[src/rtl/fifo_xform_pkg.sv]
// Shared encodings for the FIFO-to-FIFO stream transformer: word transform modes and FSM states.
// No logic; imported by fifo_xform and fifo_xform_alu.
// Backpressure behaviour is defined by the users of these types.
package fifo_xform_pkg;

    localparam logic [1:0] MODE_PASS  = 2'b00;
    localparam logic [1:0] MODE_INV   = 2'b01;
    localparam logic [1:0] MODE_BSWAP = 2'b10;
    localparam logic [1:0] MODE_BREV  = 2'b11;

    typedef enum logic [2:0] {
        ST_IDLE = 3'd0,
        ST_REQ  = 3'd1,
        ST_CAP  = 3'd2,
        ST_PUSH = 3'd3,
        ST_FIN  = 3'd4
    } state_t;

endpackage

[src/rtl/fifo_xform_alu.sv]
// Per-word transform: pass / invert / byte-swap / bit-reverse, then XOR with a mask.
// Purely combinational, zero latency.
// No flow control; the caller decides when the result is registered.
module fifo_xform_alu
    import fifo_xform_pkg::*;
#(
    parameter int DW = 16
) (
    input  logic [DW-1:0] di,
    input  logic [1:0]    mode,
    input  logic [DW-1:0] mask,
    output logic [DW-1:0] result
);

    logic [DW-1:0] xf_dat;

    always_comb begin
        xf_dat = di;
        case (mode)
            MODE_INV: xf_dat = ~di;
            MODE_BSWAP: begin
                for (int b = 0; b < DW / 8; b++) begin
                    xf_dat[b*8 +: 8] = di[(DW/8-1-b)*8 +: 8];
                end
            end
            MODE_BREV: begin
                for (int i = 0; i < DW; i++) begin
                    xf_dat[i] = di[DW-1-i];
                end
            end
            default: xf_dat = di;
        endcase
    end

    assign result = xf_dat ^ mask;

endmodule

[src/rtl/fifo_xform.sv]
// On CS, moves LEN words from a source FIFO to a sink FIFO through a selectable transform (XFORM_MASK_EN adds MASK).
// 1 cycle CS->first RD; 3 cycles per word when unstalled; DONE pulses one cycle after the last WR.
// Empty holds the read request; Full holds DO and withholds WR.
module fifo_xform
    import fifo_xform_pkg::*;
#(
    parameter int DW    = 16,
    parameter int CNT_W = 8
) (
    input  logic             CLK,
    input  logic             RSTN,
    input  logic             CS,
    input  logic [CNT_W-1:0] LEN,
    input  logic [1:0]       MODE,
`ifdef XFORM_MASK_EN
    input  logic [DW-1:0]    MASK,
`endif
    input  logic             Empty,
    output logic             RD,
    input  logic [DW-1:0]    DI,
    input  logic             Full,
    output logic             WR,
    output logic [DW-1:0]    DO,
    output logic             BUSY,
    output logic             DONE,
    output logic [CNT_W-1:0] COUNT
);

    state_t           state_q;
    state_t           state_d;
    logic [CNT_W-1:0] len_q;
    logic [CNT_W-1:0] count_q;
    logic [1:0]       mode_q;
    logic [DW-1:0]    mask_q;
    logic [DW-1:0]    do_q;
    logic [DW-1:0]    xf_dat;
    logic             start;
    logic             last_word;

    assign start     = (state_q == ST_IDLE) && CS;
    assign last_word = (count_q + CNT_W'(1)) == len_q;

    always_ff @(posedge CLK) begin
        if (!RSTN) begin
            state_q <= ST_IDLE;
        end else begin
            state_q <= state_d;
        end
    end

    always_comb begin
        state_d = state_q;
        case (state_q)
            ST_IDLE: if (CS) state_d = (LEN == '0) ? ST_FIN : ST_REQ;
            ST_REQ:  if (!Empty) state_d = ST_CAP;
            ST_CAP:  state_d = ST_PUSH;
            ST_PUSH: if (!Full) state_d = last_word ? ST_FIN : ST_REQ;
            ST_FIN:  state_d = ST_IDLE;
            default: state_d = ST_IDLE;
        endcase
    end

    // Strobes are gated by RSTN so a reset mid-burst silences both FIFOs immediately.
    always_comb begin
        RD   = RSTN && (state_q == ST_REQ) && !Empty;
        WR   = RSTN && (state_q == ST_PUSH) && !Full;
        DONE = RSTN && (state_q == ST_FIN);
        BUSY = (state_q != ST_IDLE);
    end

    always_ff @(posedge CLK) begin
        if (!RSTN) begin
            len_q   <= '0;
            mode_q  <= MODE_PASS;
            count_q <= '0;
            do_q    <= '0;
        end else begin
            if (start) begin
                len_q   <= LEN;
                mode_q  <= MODE;
                count_q <= '0;
            end
            if (state_q == ST_CAP) do_q <= xf_dat;
            if (WR) count_q <= count_q + CNT_W'(1);
        end
    end

`ifdef XFORM_MASK_EN
    always_ff @(posedge CLK) begin
        if (!RSTN) begin
            mask_q <= '0;
        end else if (start) begin
            mask_q <= MASK;
        end
    end
`else
    assign mask_q = '0;
`endif

    fifo_xform_alu #(.DW(DW)) u_alu (
        .di     (DI),
        .mode   (mode_q),
        .mask   (mask_q),
        .result (xf_dat)
    );

    assign DO    = do_q;
    assign COUNT = count_q;

endmodule
[config.mk]
export PLATFORM = asap7
export DESIGN_NAME = fifo_xform
export DESIGN_NICKNAME = d
export VERILOG_FILES = /design/src/rtl/fifo_xform_pkg.sv /design/src/rtl/fifo_xform_alu.sv /design/src/rtl/fifo_xform.sv
export SDC_FILE = /design/constraint.sdc
export NUM_CORES = 1
export LEC_CHECK = 0
export BUFFER_PORTS_ARGS = -buffer_cell BUFx3_ASAP7_75t_R
export CORE_ASPECT_RATIO = 1.2
export CORE_MARGIN = 1.5
export CORE_UTILIZATION = 40
export CORNER = TC
export CTS_BUF_LIST = BUFx4_ASAP7_75t_R
export CTS_CLUSTER_DIAMETER = 50
export DETAILED_ROUTE_END_ITERATION = 12
export PLACE_DENSITY_LB_ADDON = 0.12
export SYNTH_ARGS = -nofsm -noshare
export SYNTH_HDL_FRONTEND = slang
export SYNTH_SLANG_ARGS = --single-unit
[constraint.sdc]
# times in ps, capacitances in fF
create_clock -name CLK -period 520 [get_ports CLK]
set_clock_uncertainty 10 [all_clocks]
set_input_delay 0 -clock CLK [delete_from_list [all_inputs] [get_ports CLK]]
set_output_delay 0 -clock CLK [all_outputs]
set_load 1 [all_outputs]
==> impl_metrics.csv, run 1 <==
group,metric,value,unit
status,outcome,"complete, but fails checks",
status,violations,"hold timing",
timing,setup_viol,0,
route,ant_nets,0,
route,drt-total-wl,750,um
synthesis,yosysUniqueCellTypes,30,
synthesis,synth_nets,335,
synthesis,yosysSeqAreaShare,0.296,
grt,grt_max_degree,50,
finish,antennaDiodeCount,0,
synthesis,yosysWarnings,1,
worst_hold_path,whs_path_depth,3,
synthesis,synth_comb_area_leader,"compound AO/OA/AOI/OAI gates",
finish,final-seq-area,10.8,um2
clocking,cts.clk_slew.worst_paths,24,ps
finish,syn2layout_area_growth,24.6,%
clocking,insertion_delay,57,ps
worst_hold_path,hp-start,"RSTN",
synthesis,yosys_register_bits,37,
placed_design,numPlacedInstances,413,
placed_design,port_buffers,58,
route,m4_length,52,um
critical_path,reg2reg_slack,181,ps
placed_design,postPlaceCellArea,41.6,um2
power,p_leak,41.4,nW
die,ios,59,
synthesis,yosys.area_share.adder,0,
finish,fin_nets,416,
critical_path,reg2reg_to,"DO[13]",
finish,fill_cells,544,
route,firstDrtPassIters,3,
finish,final_cell_mix,"58 x BUFx3, 46 x OA211x2, 44 x INVx1",
placed_design,gp_congestion,0.507,
clocking,cts_tree,"built",
route,vias,2808,
timing,slew_headroom,0.319,
synthesis,synth_xor_area_frac,0.110,
timing,rsz0062_at_grt,"false",
timing,fin_hold_ws,-1.69,ps
route,routed_via_density,6.08,
timing,slew_violations,0,
synthesis,synth_compound_area_frac,0.272,
route,wl_per_cell,1.62,um
power,seq_power_share,0.438,
clocking,htreeDepth,2,
critical_path,end_kind,"flop",
die,rows,38,
placed_design,hpwl,546,um
grt,grt_remaining_overflow,0,
clocking,cts_root_buffer,"BUFx4",
power,combPwrFrac,0.342,
route,drtIter0Drc,106,
finish,fin_cells,462,
route,drc,0,
finish,mostFrequentLayoutCell,"BUFx3",
timing,hold_violations,1,
critical_path,path_class,"reg2reg",
clocking,cts_setup_buffers,0,
synthesis,netlist_area,36.4,um2
power,internal_power,169,uW
die,initial_core_util,0.408,
finish,fin_area,45.4,um2
critical_path,worst_setup_path_start_kind,"flop",
timing,fin_tns_setup,0,ps
power,power_density,5410,nW/um2
critical_path,worstPathArrival,382,ps
worst_hold_path,worstHoldPathType,"in2reg",
die,die_w,11.7,um
critical_path,required,564,ps
route,routedLengthm2,288,um
timing,final.min_clock_period,339,ps
clocking,cts_made_buffers,5,
timing,worst_slew_pin_slew,218,ps
critical_path,reg2reg_depth,4,
timing,timing.fmax,2950,MHz
synthesis,syn_inst,304,
power,ir_drop,1.30,mV
power,p_switching,76.1,uW
finish,drive_gt1_frac,0.508,
power,swShare,0.310,
clocking,clockBufferDepth,2,
critical_path,crit_start,"mode_q[1]",
power,power,246,uW
worst_hold_path,hold-path-endpoint,"state_q[1]",
timing,final.period_utilization,0.651,
route,m3_length,374,um
grt,first_global_vias,2828,
grt,grt_pass1_wl,1280,um
grt,track_usage,0.0607,
synthesis,synthSimpleGateAreaFrac,0.209,
power,pwr-share-clk,0.220,
die,die_y,13.4,um
finish,multi_input_area,21.5,um2
clocking,cts.sinks,37,
synthesis,syn_area_per_cell,0.120,um2
critical_path,worstPathMaxFanout,17,
die,die_area,157,um2
die,coreArea,89.2,um2
critical_path,reg2reg_from,"mode_q[1]",
run,maxCapViolations,0,
[critical path: stages, from the launching register on]
cell and delay [ps]:
DFFHQNx1 120, INVx1 80, OA211x2 68, AO21x1 24
OA211x2 32
[stage by stage]
step,worst slack [ps],util
2_1_floorplan,216,-
3_3_place_gp,173,0.466
3_5_place_dp,175,0.466
4_1_cts,175,0.509
5_1_grt,161,0.509
6_report,181,0.509
[cell families (layout without fill, tap and decap cells)]
family                 count (synthesis)  in the layout
AO/OA/AOI/OAI                         89             89
XOR/XNOR                              25             25
buffers and inverters                 70            152
flip-flops                            37             37
AND/OR/NAND/NOR                       83             83
[worst max path at each step]
stage / slack, ps / depth (start not counted) / endpoint
finish: 181 / 4 / DO[13]
global placement: 173 / 4 / DO[11]
detailed placement: 175 / 4 / DO[2]
global route: 161 / 4 / DO[13]
floorplan: 216 / 8 / state_q[2]
CTS: 175 / 4 / DO[13]
[synth_stat cells (all sizes together)]
cell type,n,area share
AOI21,11,0.035
XOR2,11,0.048
AND5,1,0.0032
DFFHQN,37,0.30
XNOR2,14,0.062
OR3,7,0.017
AND3,6,0.015
OA211,46,0.15
BUF,25,0.058
AOI211,1,0.0048
OA31,1,0.0060
NOR2,5,0.012
AO32,2,0.0064
OR2,3,0.0072
AO21,20,0.048
OAI21,4,0.013
NAND2,43,0.10
INV,45,0.054
OR4,4,0.011
NAND3,1,0.0044
AND2,6,0.014
AND4,4,0.012
OA21,4,0.011
OR5,3,0.0096
[routing by layer]
layer	track usage	up-vias	share of wire
M5	0.0240	0	0.047
M2	0.124	1466	0.38
M1	-	1186	-
M7	0	-	0
M6	0	0	0
M3	0.126	121	0.50
M4	0.0209	35	0.069
[area by class of cell]
type / count / area share
timing repair buffer: 99 / 0.178
sequential: 37 / 0.238
inverter: 45 / 0.0437
clock buffer: 6 / 0.0135
clock inverter: 2 / 0.00386
multi-input combinational: 197 / 0.474
tap: 76 / 0.0489
[registers in the layout, summed over array words and instances, names as in the netlist]
register  flops
mode_q        2
state_q       3
len_q         8
COUNT         8
DO           16
[repair_timing]
item                                   in CTS  in global routing
resized for setup                           0                  0
hold buffers                               41                  0
endpoints found under the hold margin      24                  0
[power by group through the flow]
| stage | sequential, mW | clock (mW) | combinational [mW] |
|---|---|---|---|
| floorplan | 0.103 | 0 | 0.0693 |
| global placement | 0.111 | 0 | 0.0776 |
| detailed placement | 0.111 | 0 | 0.0777 |
| CTS | 0.108 | 0.0549 | 0.0846 |
| global route | 0.108 | 0.0578 | 0.0889 |
| finish | 0.107 | 0.0541 | 0.0840 |
(Power assumes the default switching activity.)
==> run 2: changes to the inputs <==
--- a/config.mk
+++ b/config.mk
@@ -5,6 +5,7 @@
 export SDC_FILE = /design/constraint.sdc
 export NUM_CORES = 1
 export LEC_CHECK = 0
+export ABC_AREA = 1
 export BUFFER_PORTS_ARGS = -buffer_cell BUFx3_ASAP7_75t_R
 export CORE_ASPECT_RATIO = 1.2
 export CORE_MARGIN = 1.5
==> constraint.sdc (replaced) <==
# times in ps, capacitances in fF
create_clock -name CLK -period 320 [get_ports CLK]
set_clock_uncertainty 10 [all_clocks]
set_input_delay 0 -clock CLK [delete_from_list [all_inputs] [get_ports CLK]]
set_output_delay 0 -clock CLK [all_outputs]
set_load 1 [all_outputs]
==> run 2 against run 1 <==
The run now ends clean; die area down 1.2%; non-clock buffer count up 40; first-iteration DRC count down 58%; largest power group is now combinational logic; critical path depth grew 2; critical endpoint is now len_q[0]; clock power grew 66%; final cell count up 11%; sequential share of layout area fell by 1.7 points.
==> impl_metrics.csv, run 2 <==
group,metric,value,unit
critical_path,worstPathArrival,333,ps
timing,final.min_clock_period,298,ps
timing,slew_headroom,0.666,
power,pwr-share-clk,0.125,
die,coreArea,85.8,um2
finish,drive_gt1_frac,0.509,
clocking,cts_resized,0,
synthesis,yosys_register_bits,37,
worst_hold_path,whs_path_depth,6,
synthesis,yosysSeqAreaShare,0.301,
route,firstDrtPassIters,2,
clocking,insertion_delay,55,ps
power,seq_power_share,0.321,
route,drtIter0Drc,45,
run,maxCapViolations,0,
synthesis,async_flop_share,0,
clocking,clockBufferDepth,2,
critical_path,reg2reg_slack,22,ps
finish,final_cell_mix,"74 x BUFx2, 65 x BUFx3, 58 x INVx1",
power,power,719,uW
die,initial_core_util,0.418,
route,drt-total-wl,816,um
grt,track_usage,0.0648,
finish,antennaDiodeCount,0,
die,die_w,11.6,um
finish,mostFrequentLayoutCell,"BUFx2",
clocking,cts_setup_buffers,0,
critical_path,path_class,"reg2reg",
synthesis,yosysMostFrequentCell,"INVx1",
timing,timing.fmax,3360,MHz
critical_path,reg2reg_to,"len_q[0]",
route,vias,3107,
finish,largest_reg_flops,16,
placed_design,port_buffers,58,
synthesis,yosysWarnings,1,
power,combPwrFrac,0.554,
power,p_leak,45.4,nW
critical_path,critical_path.slowest_cell,"DFFHQNx1",
finish,fin_area,48.8,um2
power,ir_drop,3.58,mV
power,p_switching,247,uW
die,die_area,156,um2
placed_design,gp_congestion,0.529,
clocking,cts.clk_slew.worst_paths,22,ps
clocking,cts_root_buffer,"BUFx4",
critical_path,end_kind,"flop",
critical_path,critical_path.cell_chain,"AND3x1 -> AND2x2 -> INVx1 -> NAND2x1 -> OA211x2 -> BUFx2",
critical_path,critPathBufInv,2,
critical_path,worstPathMaxFanout,13,
die,die_y,13.4,um
synthesis,yosysUniqueCellTypes,31,
timing,final.period_utilization,0.931,
power,internal_power,472,uW
synthesis,synthFlopType,"DFFHQNx1",
finish,syn2layout_area_growth,36.1,%
clocking,cts.sinks,37,
critical_path,worst_setup_path_start_kind,"flop",
synthesis,yosysTopAreaCell,"DFFHQNx1",
synthesis,synth_top_area_frac,0.301,
timing,fin_tns_setup,0,ps
synthesis,synth_area_leaders,"DFFHQNx1 30%, OA21x2 13%, INVx1 7.1%",
power,swShare,0.344,
critical_path,reg2reg_from,"state_q[1]",
worst_hold_path,hp-start,"LEN[7]",
clocking,htreeDepth,2,
route,routed_via_density,6.07,
synthesis,synth_nets,337,
critical_path,required,355,ps
power,power_density,14700,nW/um2
worst_hold_path,worstHoldPathType,"in2reg",
synthesis,netlist_area,35.8,um2
route,wl_per_cell,1.59,um
status,outcome,"completed",
synthesis,syn_area_per_cell,0.117,um2
grt,grt_remaining_overflow,0,
clocking,cts_made_buffers,5,
clocking,cts_tree,"built",
timing,slew_violations,0,
timing,rsz0062_at_grt,"false",
grt,grt_max_degree,39,
synthesis,syn_inst,306,
critical_path,crit_family,"simple AND/OR/NAND/NOR gates",
worst_hold_path,hold-path-endpoint,"state_q[2]",
die,ios,59,
critical_path,reg2reg_depth,6,
finish,fin_nets,468,
placed_design,postPlaceCellArea,42.6,um2
route,ant_nets,0,
route,drc,0,
critical_path,cp_slowest_stage_delay,69,ps
timing,setup_viol,0,
synthesis,synth_common_cells,"58 x INVx1, 46 x OA21x2, 37 x DFFHQNx1, 22 x AND3x1, 20 x AO21x1",
grt,first_global_vias,3031,
timing,worst_slew_pin_slew,107,ps
timing,hold_violations,0,
grt,grt_pass1_wl,1360,um
placed_design,hpwl,587,um
die,rows,37,
==> run 2: changes by cell type after synthesis, sizes merged, moves of 16 or more <==
cell,change
AND3,+17
NOR2,+16
NAND2,-34
AO221,+16
OA211,-42
OA21,+42
==> run 2: power by group through the flow <==
stage,Sequential [mW],Combinational [mW],Clock (mW)
final,0.231,0.398,0.0897
after global routing,0.233,0.420,0.0952
after CTS,0.231,0.399,0.0901
after detailed placement,0.237,0.358,0
after global placement,0.237,0.358,0
after floorplan,0.234,0.285,0
==> run 2: what timing repair did <==
action                                 4_1_cts  5_1_grt
hold buffers                                69        5
setup endpoints to repair                    0        0
endpoints found under the hold margin       36        5
==> run 2: worst max-delay path by stage <==
stage	slack, ps	startpoint	cells after the start	end
6_report	22	state_q[1]	6	len_q[0]
5_1_grt	13	state_q[1]	6	len_q[0]
4_1_cts	26	state_q[1]	6	len_q[0]
3_5_place_dp	26	COUNT[1]	9	state_q[0]
3_3_place_gp	29	COUNT[1]	9	state_q[0]
2_1_floorplan	27	COUNT[0]	9	state_q[0]
==> run 2: cell families (layout without fill, tap and decap cells) <==
family / Yosys count / count (layout) / share of synthesized area
AO/OA/AOI/OAI: 109 / 109 / 0.338
AND/OR/NAND/NOR: 76 / 76 / 0.215
buffers and inverters: 75 / 207 / 0.105
flip-flops: 37 / 37 / 0.301
XOR/XNOR: 9 / 9 / 0.0411
==> run 2: metrics by stage <==
stage | setup slack (ps) | instances | util | hold WS [ps]
after floorplan | 27.2 | 306 | - | 0.839
after global placement | 29.5 | 430 | 0.496 | 17.0
after detailed placement | 26.1 | 430 | 0.496 | 17.2
after CTS | 26.1 | 507 | 0.565 | 0.211
after global routing | 13.4 | 512 | 0.569 | 0.936
final | 22.0 | 512 | 0.569 | 0.647
==> run 2: final cells by class <==
cell class / instances / area, um2
fill: 508 / 37.0
multi-input combinational: 194 / 21.3
tap: 74 / 2.16
sequential: 37 / 10.8
clock buffer: 8 / 0.816
timing repair buffer: 139 / 11.1
inverter: 60 / 2.67
==> run 2: layer usage <==
metal,global-route usage,wire length [um],vias up,part of all wire
M1,-,-,1291,-
M2,0.133,310,1634,0.38
M3,0.136,404,147,0.50
M4,0.0212,62,35,0.076
M5,0.0244,39,0,0.048
M6,0,0,0,0
M7,0,0,-,0
==> run 2: tightest hold or removal path, stage by stage <==
cell	delay (ps)
BUFx2	13
BUFx3	16
OR4x1	16
NOR2x1	11
AOI21x1	14
AOI21x1	11
==> run 3: changes to the inputs <==
--- a/config.mk
+++ b/config.mk
@@ -7,6 +7,8 @@
 export LEC_CHECK = 0
 export ABC_AREA = 1
 export BUFFER_PORTS_ARGS = -buffer_cell BUFx3_ASAP7_75t_R
+export CELL_PAD_IN_SITES_DETAIL_PLACEMENT = 0
+export CELL_PAD_IN_SITES_GLOBAL_PLACEMENT = 1
 export CORE_ASPECT_RATIO = 1.2
 export CORE_MARGIN = 1.5
 export CORE_UTILIZATION = 40
@@ -17,4 +19,6 @@
 export PLACE_DENSITY_LB_ADDON = 0.12
 export SYNTH_ARGS = -nofsm -noshare
 export SYNTH_HDL_FRONTEND = slang
+export SYNTH_HIERARCHICAL = 1
+export SYNTH_MINIMUM_KEEP_SIZE = 0
 export SYNTH_SLANG_ARGS = --single-unit
==> run 3 against run 2 <==
Sequential power hardly changed; largest power group unchanged; clock power hardly changed; largest cell class unchanged; hold slack better by 2.8 ps.
==> impl_metrics.csv, run 3 <==
group,metric,value,unit
status,outcome,"completed",
placed_design,port_buffers,58,
critical_path,required,356,ps
finish,drive_gt1_frac,0.324,
critical_path,worstPathMaxFanout,5,
finish,largest_reg_flops,16,
clocking,clockBufferDepth,2,
synthesis,syn_area_per_cell,0.116,um2
timing,rsz0062_at_grt,"false",
timing,fin_hold_ws,3.47,ps
finish,syn2layout_area_growth,19.7,%
timing,final.period_utilization,0.941,
clocking,cts_made_buffers,5,
route,wl_per_cell,1.69,um
grt,grt_max_degree,39,
synthesis,yosys_register_bits,37,
worst_hold_path,worstHoldPathType,"in2reg",
synthesis,synth_top_area_frac,0.197,
synthesis,syn_inst,471,
route,drc,0,
timing,hold_violations,0,
clocking,hold_buffers,41,
clocking,cts_resized,0,
route,ant_nets,0,
timing,worst_slew_pin_slew,106,ps
route,drtIter0Drc,30,
critical_path,path_class,"reg2reg",
worst_hold_path,hold-path-endpoint,"mode_q[1]",
finish,multi_input_area,37.1,um2
finish,final-seq-area,10.8,um2
die,rows,47,
timing,slew_violations,0,
synthesis,yosysWarnings,33,
worst_hold_path,whs_path_depth,5,
route,m4_length,48,um
synthesis,yosysMostFrequentCell,"INVx1",
timing,setup_viol,0,
clocking,cts_root_buffer,"BUFx4",
synthesis,yosysUniqueCellTypes,38,
worst_hold_path,hp-start,"MODE[1]",
run,maxCapViolations,0,
timing,slew_headroom,0.669,
die,initial_core_util,0.406,
synthesis,yosysTopAreaCell,"DFFHQNx1",
critical_path,worstPathArrival,337,ps
power,power_density,13900,nW/um2
synthesis,synth_common_cells,"66 x INVx1, 64 x NAND2x1, 61 x NOR2x1, 37 x DFFHQNx1, 29 x OAI21x1",
clocking,cts_setup_buffers,0,
critical_path,reg2reg_slack,19,ps
synthesis,yosysSeqAreaShare,0.197,
critical_path,worst_setup_path_start_kind,"flop",
die,die_w,13.7,um
placed_design,gp_congestion,0.499,
route,routedLengthm2,444,um
synthesis,synthFlopType,"DFFHQNx1",
clocking,htreeDepth,2,
clocking,cts_tree,"built",
placed_design,hpwl,903,um
finish,mostFrequentLayoutCell,"BUFx3",
grt,track_usage,0.0662,
route,routed_via_density,5.83,
finish,fin_nets,614,
route,m3_length,610,um
power,ir_drop,6.25,mV
critical_path,reg2reg_depth,9,
synthesis,async_flop_share,0,
route,drt-total-wl,1150,um
die,die_area,216,um2
synthesis,netlist_area,54.7,um2
finish,antennaDiodeCount,0,
die,coreArea,135,um2
finish,final_cell_mix,"68 x BUFx3, 64 x INVx1, 64 x NAND2x1",
die,ios,59,
critical_path,reg2reg_to,"state_q[0]",
clocking,insertion_delay,58,ps
critical_path,end_kind,"flop",
grt,grt_pass1_wl,1840,um
clocking,cts.clk_slew.worst_paths,26,ps
timing,timing.fmax,3320,MHz
die,die_y,15.8,um
critical_path,reg2reg_from,"COUNT[1]",
grt,first_global_vias,3895,
route,vias,3952,
route,firstDrtPassIters,2,
grt,grt_remaining_overflow,0,
synthesis,synth_area_leaders,"DFFHQNx1 20%, NAND2x1 10%, NOR2x1 9.7%",
timing,final.min_clock_period,301,ps
clocking,cts.sinks,37,
power,p_leak,55.0,nW
timing,fin_tns_setup,0,ps
finish,fill_cells,788,
==> run 3: cells by family (layout without fill, tap and decap cells) <==
group	after synthesis	in the layout	synth area share
compound gates	92	92	0.196
xor+xnor	15	15	0.0463
buf+inv	103	191	0.124
flops	37	37	0.197
other cells	1	26	0.000799
simple gates	223	223	0.436
==> run 3: how the worst max path moves through the flow <==
| stage | endpoint | startpoint |
|---|---|---|
| floorplan | state_q[0] | COUNT[0] |
| global placement | DO[1] | mode_q[0] |
| detailed placement | DO[1] | mode_q[0] |
| CTS | state_q[0] | COUNT[1] |
| global route | state_q[0] | COUNT[1] |
| finish | state_q[0] | COUNT[1] |
==> run 3: per-stage QoR <==
stage / worst slack, ps / instance area (um2) / cells / power [mW] / utilization
2_1_floorplan: 42.7 / 55.8 / 496 / 0.733 / -
3_3_place_gp: 36.8 / 61.5 / 629 / 0.807 / 0.456
3_5_place_dp: 34.4 / 61.5 / 629 / 0.808 / 0.456
4_1_cts: 19.6 / 65.5 / 678 / 0.920 / 0.485
5_1_grt: 5.63 / 65.5 / 678 / 0.954 / 0.485
6_report: 18.8 / 65.5 / 678 / 0.913 / 0.485
==> run 3: final cells by class <==
| cell class | instances | area share |
|---|---|---|
| clock buffer | 5 | 0.00779 |
| clock inverter | 3 | 0.00779 |
| sequential | 37 | 0.165 |
| timing repair buffer | 111 | 0.142 |
| multi-input combinational | 330 | 0.567 |
| tap | 94 | 0.0418 |
| inverter | 72 | 0.0519 |
| tie | 26 | 0.0174 |
==> run 3: layer usage <==
metal  share of wire  global-route usage  vias up
M7                 0                   0        -
M5             0.039              0.0212        0
M3              0.53               0.148      118
M2              0.39               0.139     2105
M6                 0                   0        0
M4             0.042             0.00822       33
M1                 -                   -     1696
==> run 3: critical path: stages, from the launching register on <==
cell and delay [ps]:
DFFHQNx1 71, NOR2x2 28, NAND2x2 31, XOR2x1 39, XNOR2x1 28, NOR2x1 16
NAND3x1 17, OAI21x1 14, AOI21x1 13, BUFx2 19
==> run 3: where the power goes <==
| part | internal [mW] | switching [mW] |
|---|---|---|
| combinational | 0.246 | 0.344 |
| sequential | 0.210 | 0.0226 |
| clock | 0.0342 | 0.0552 |
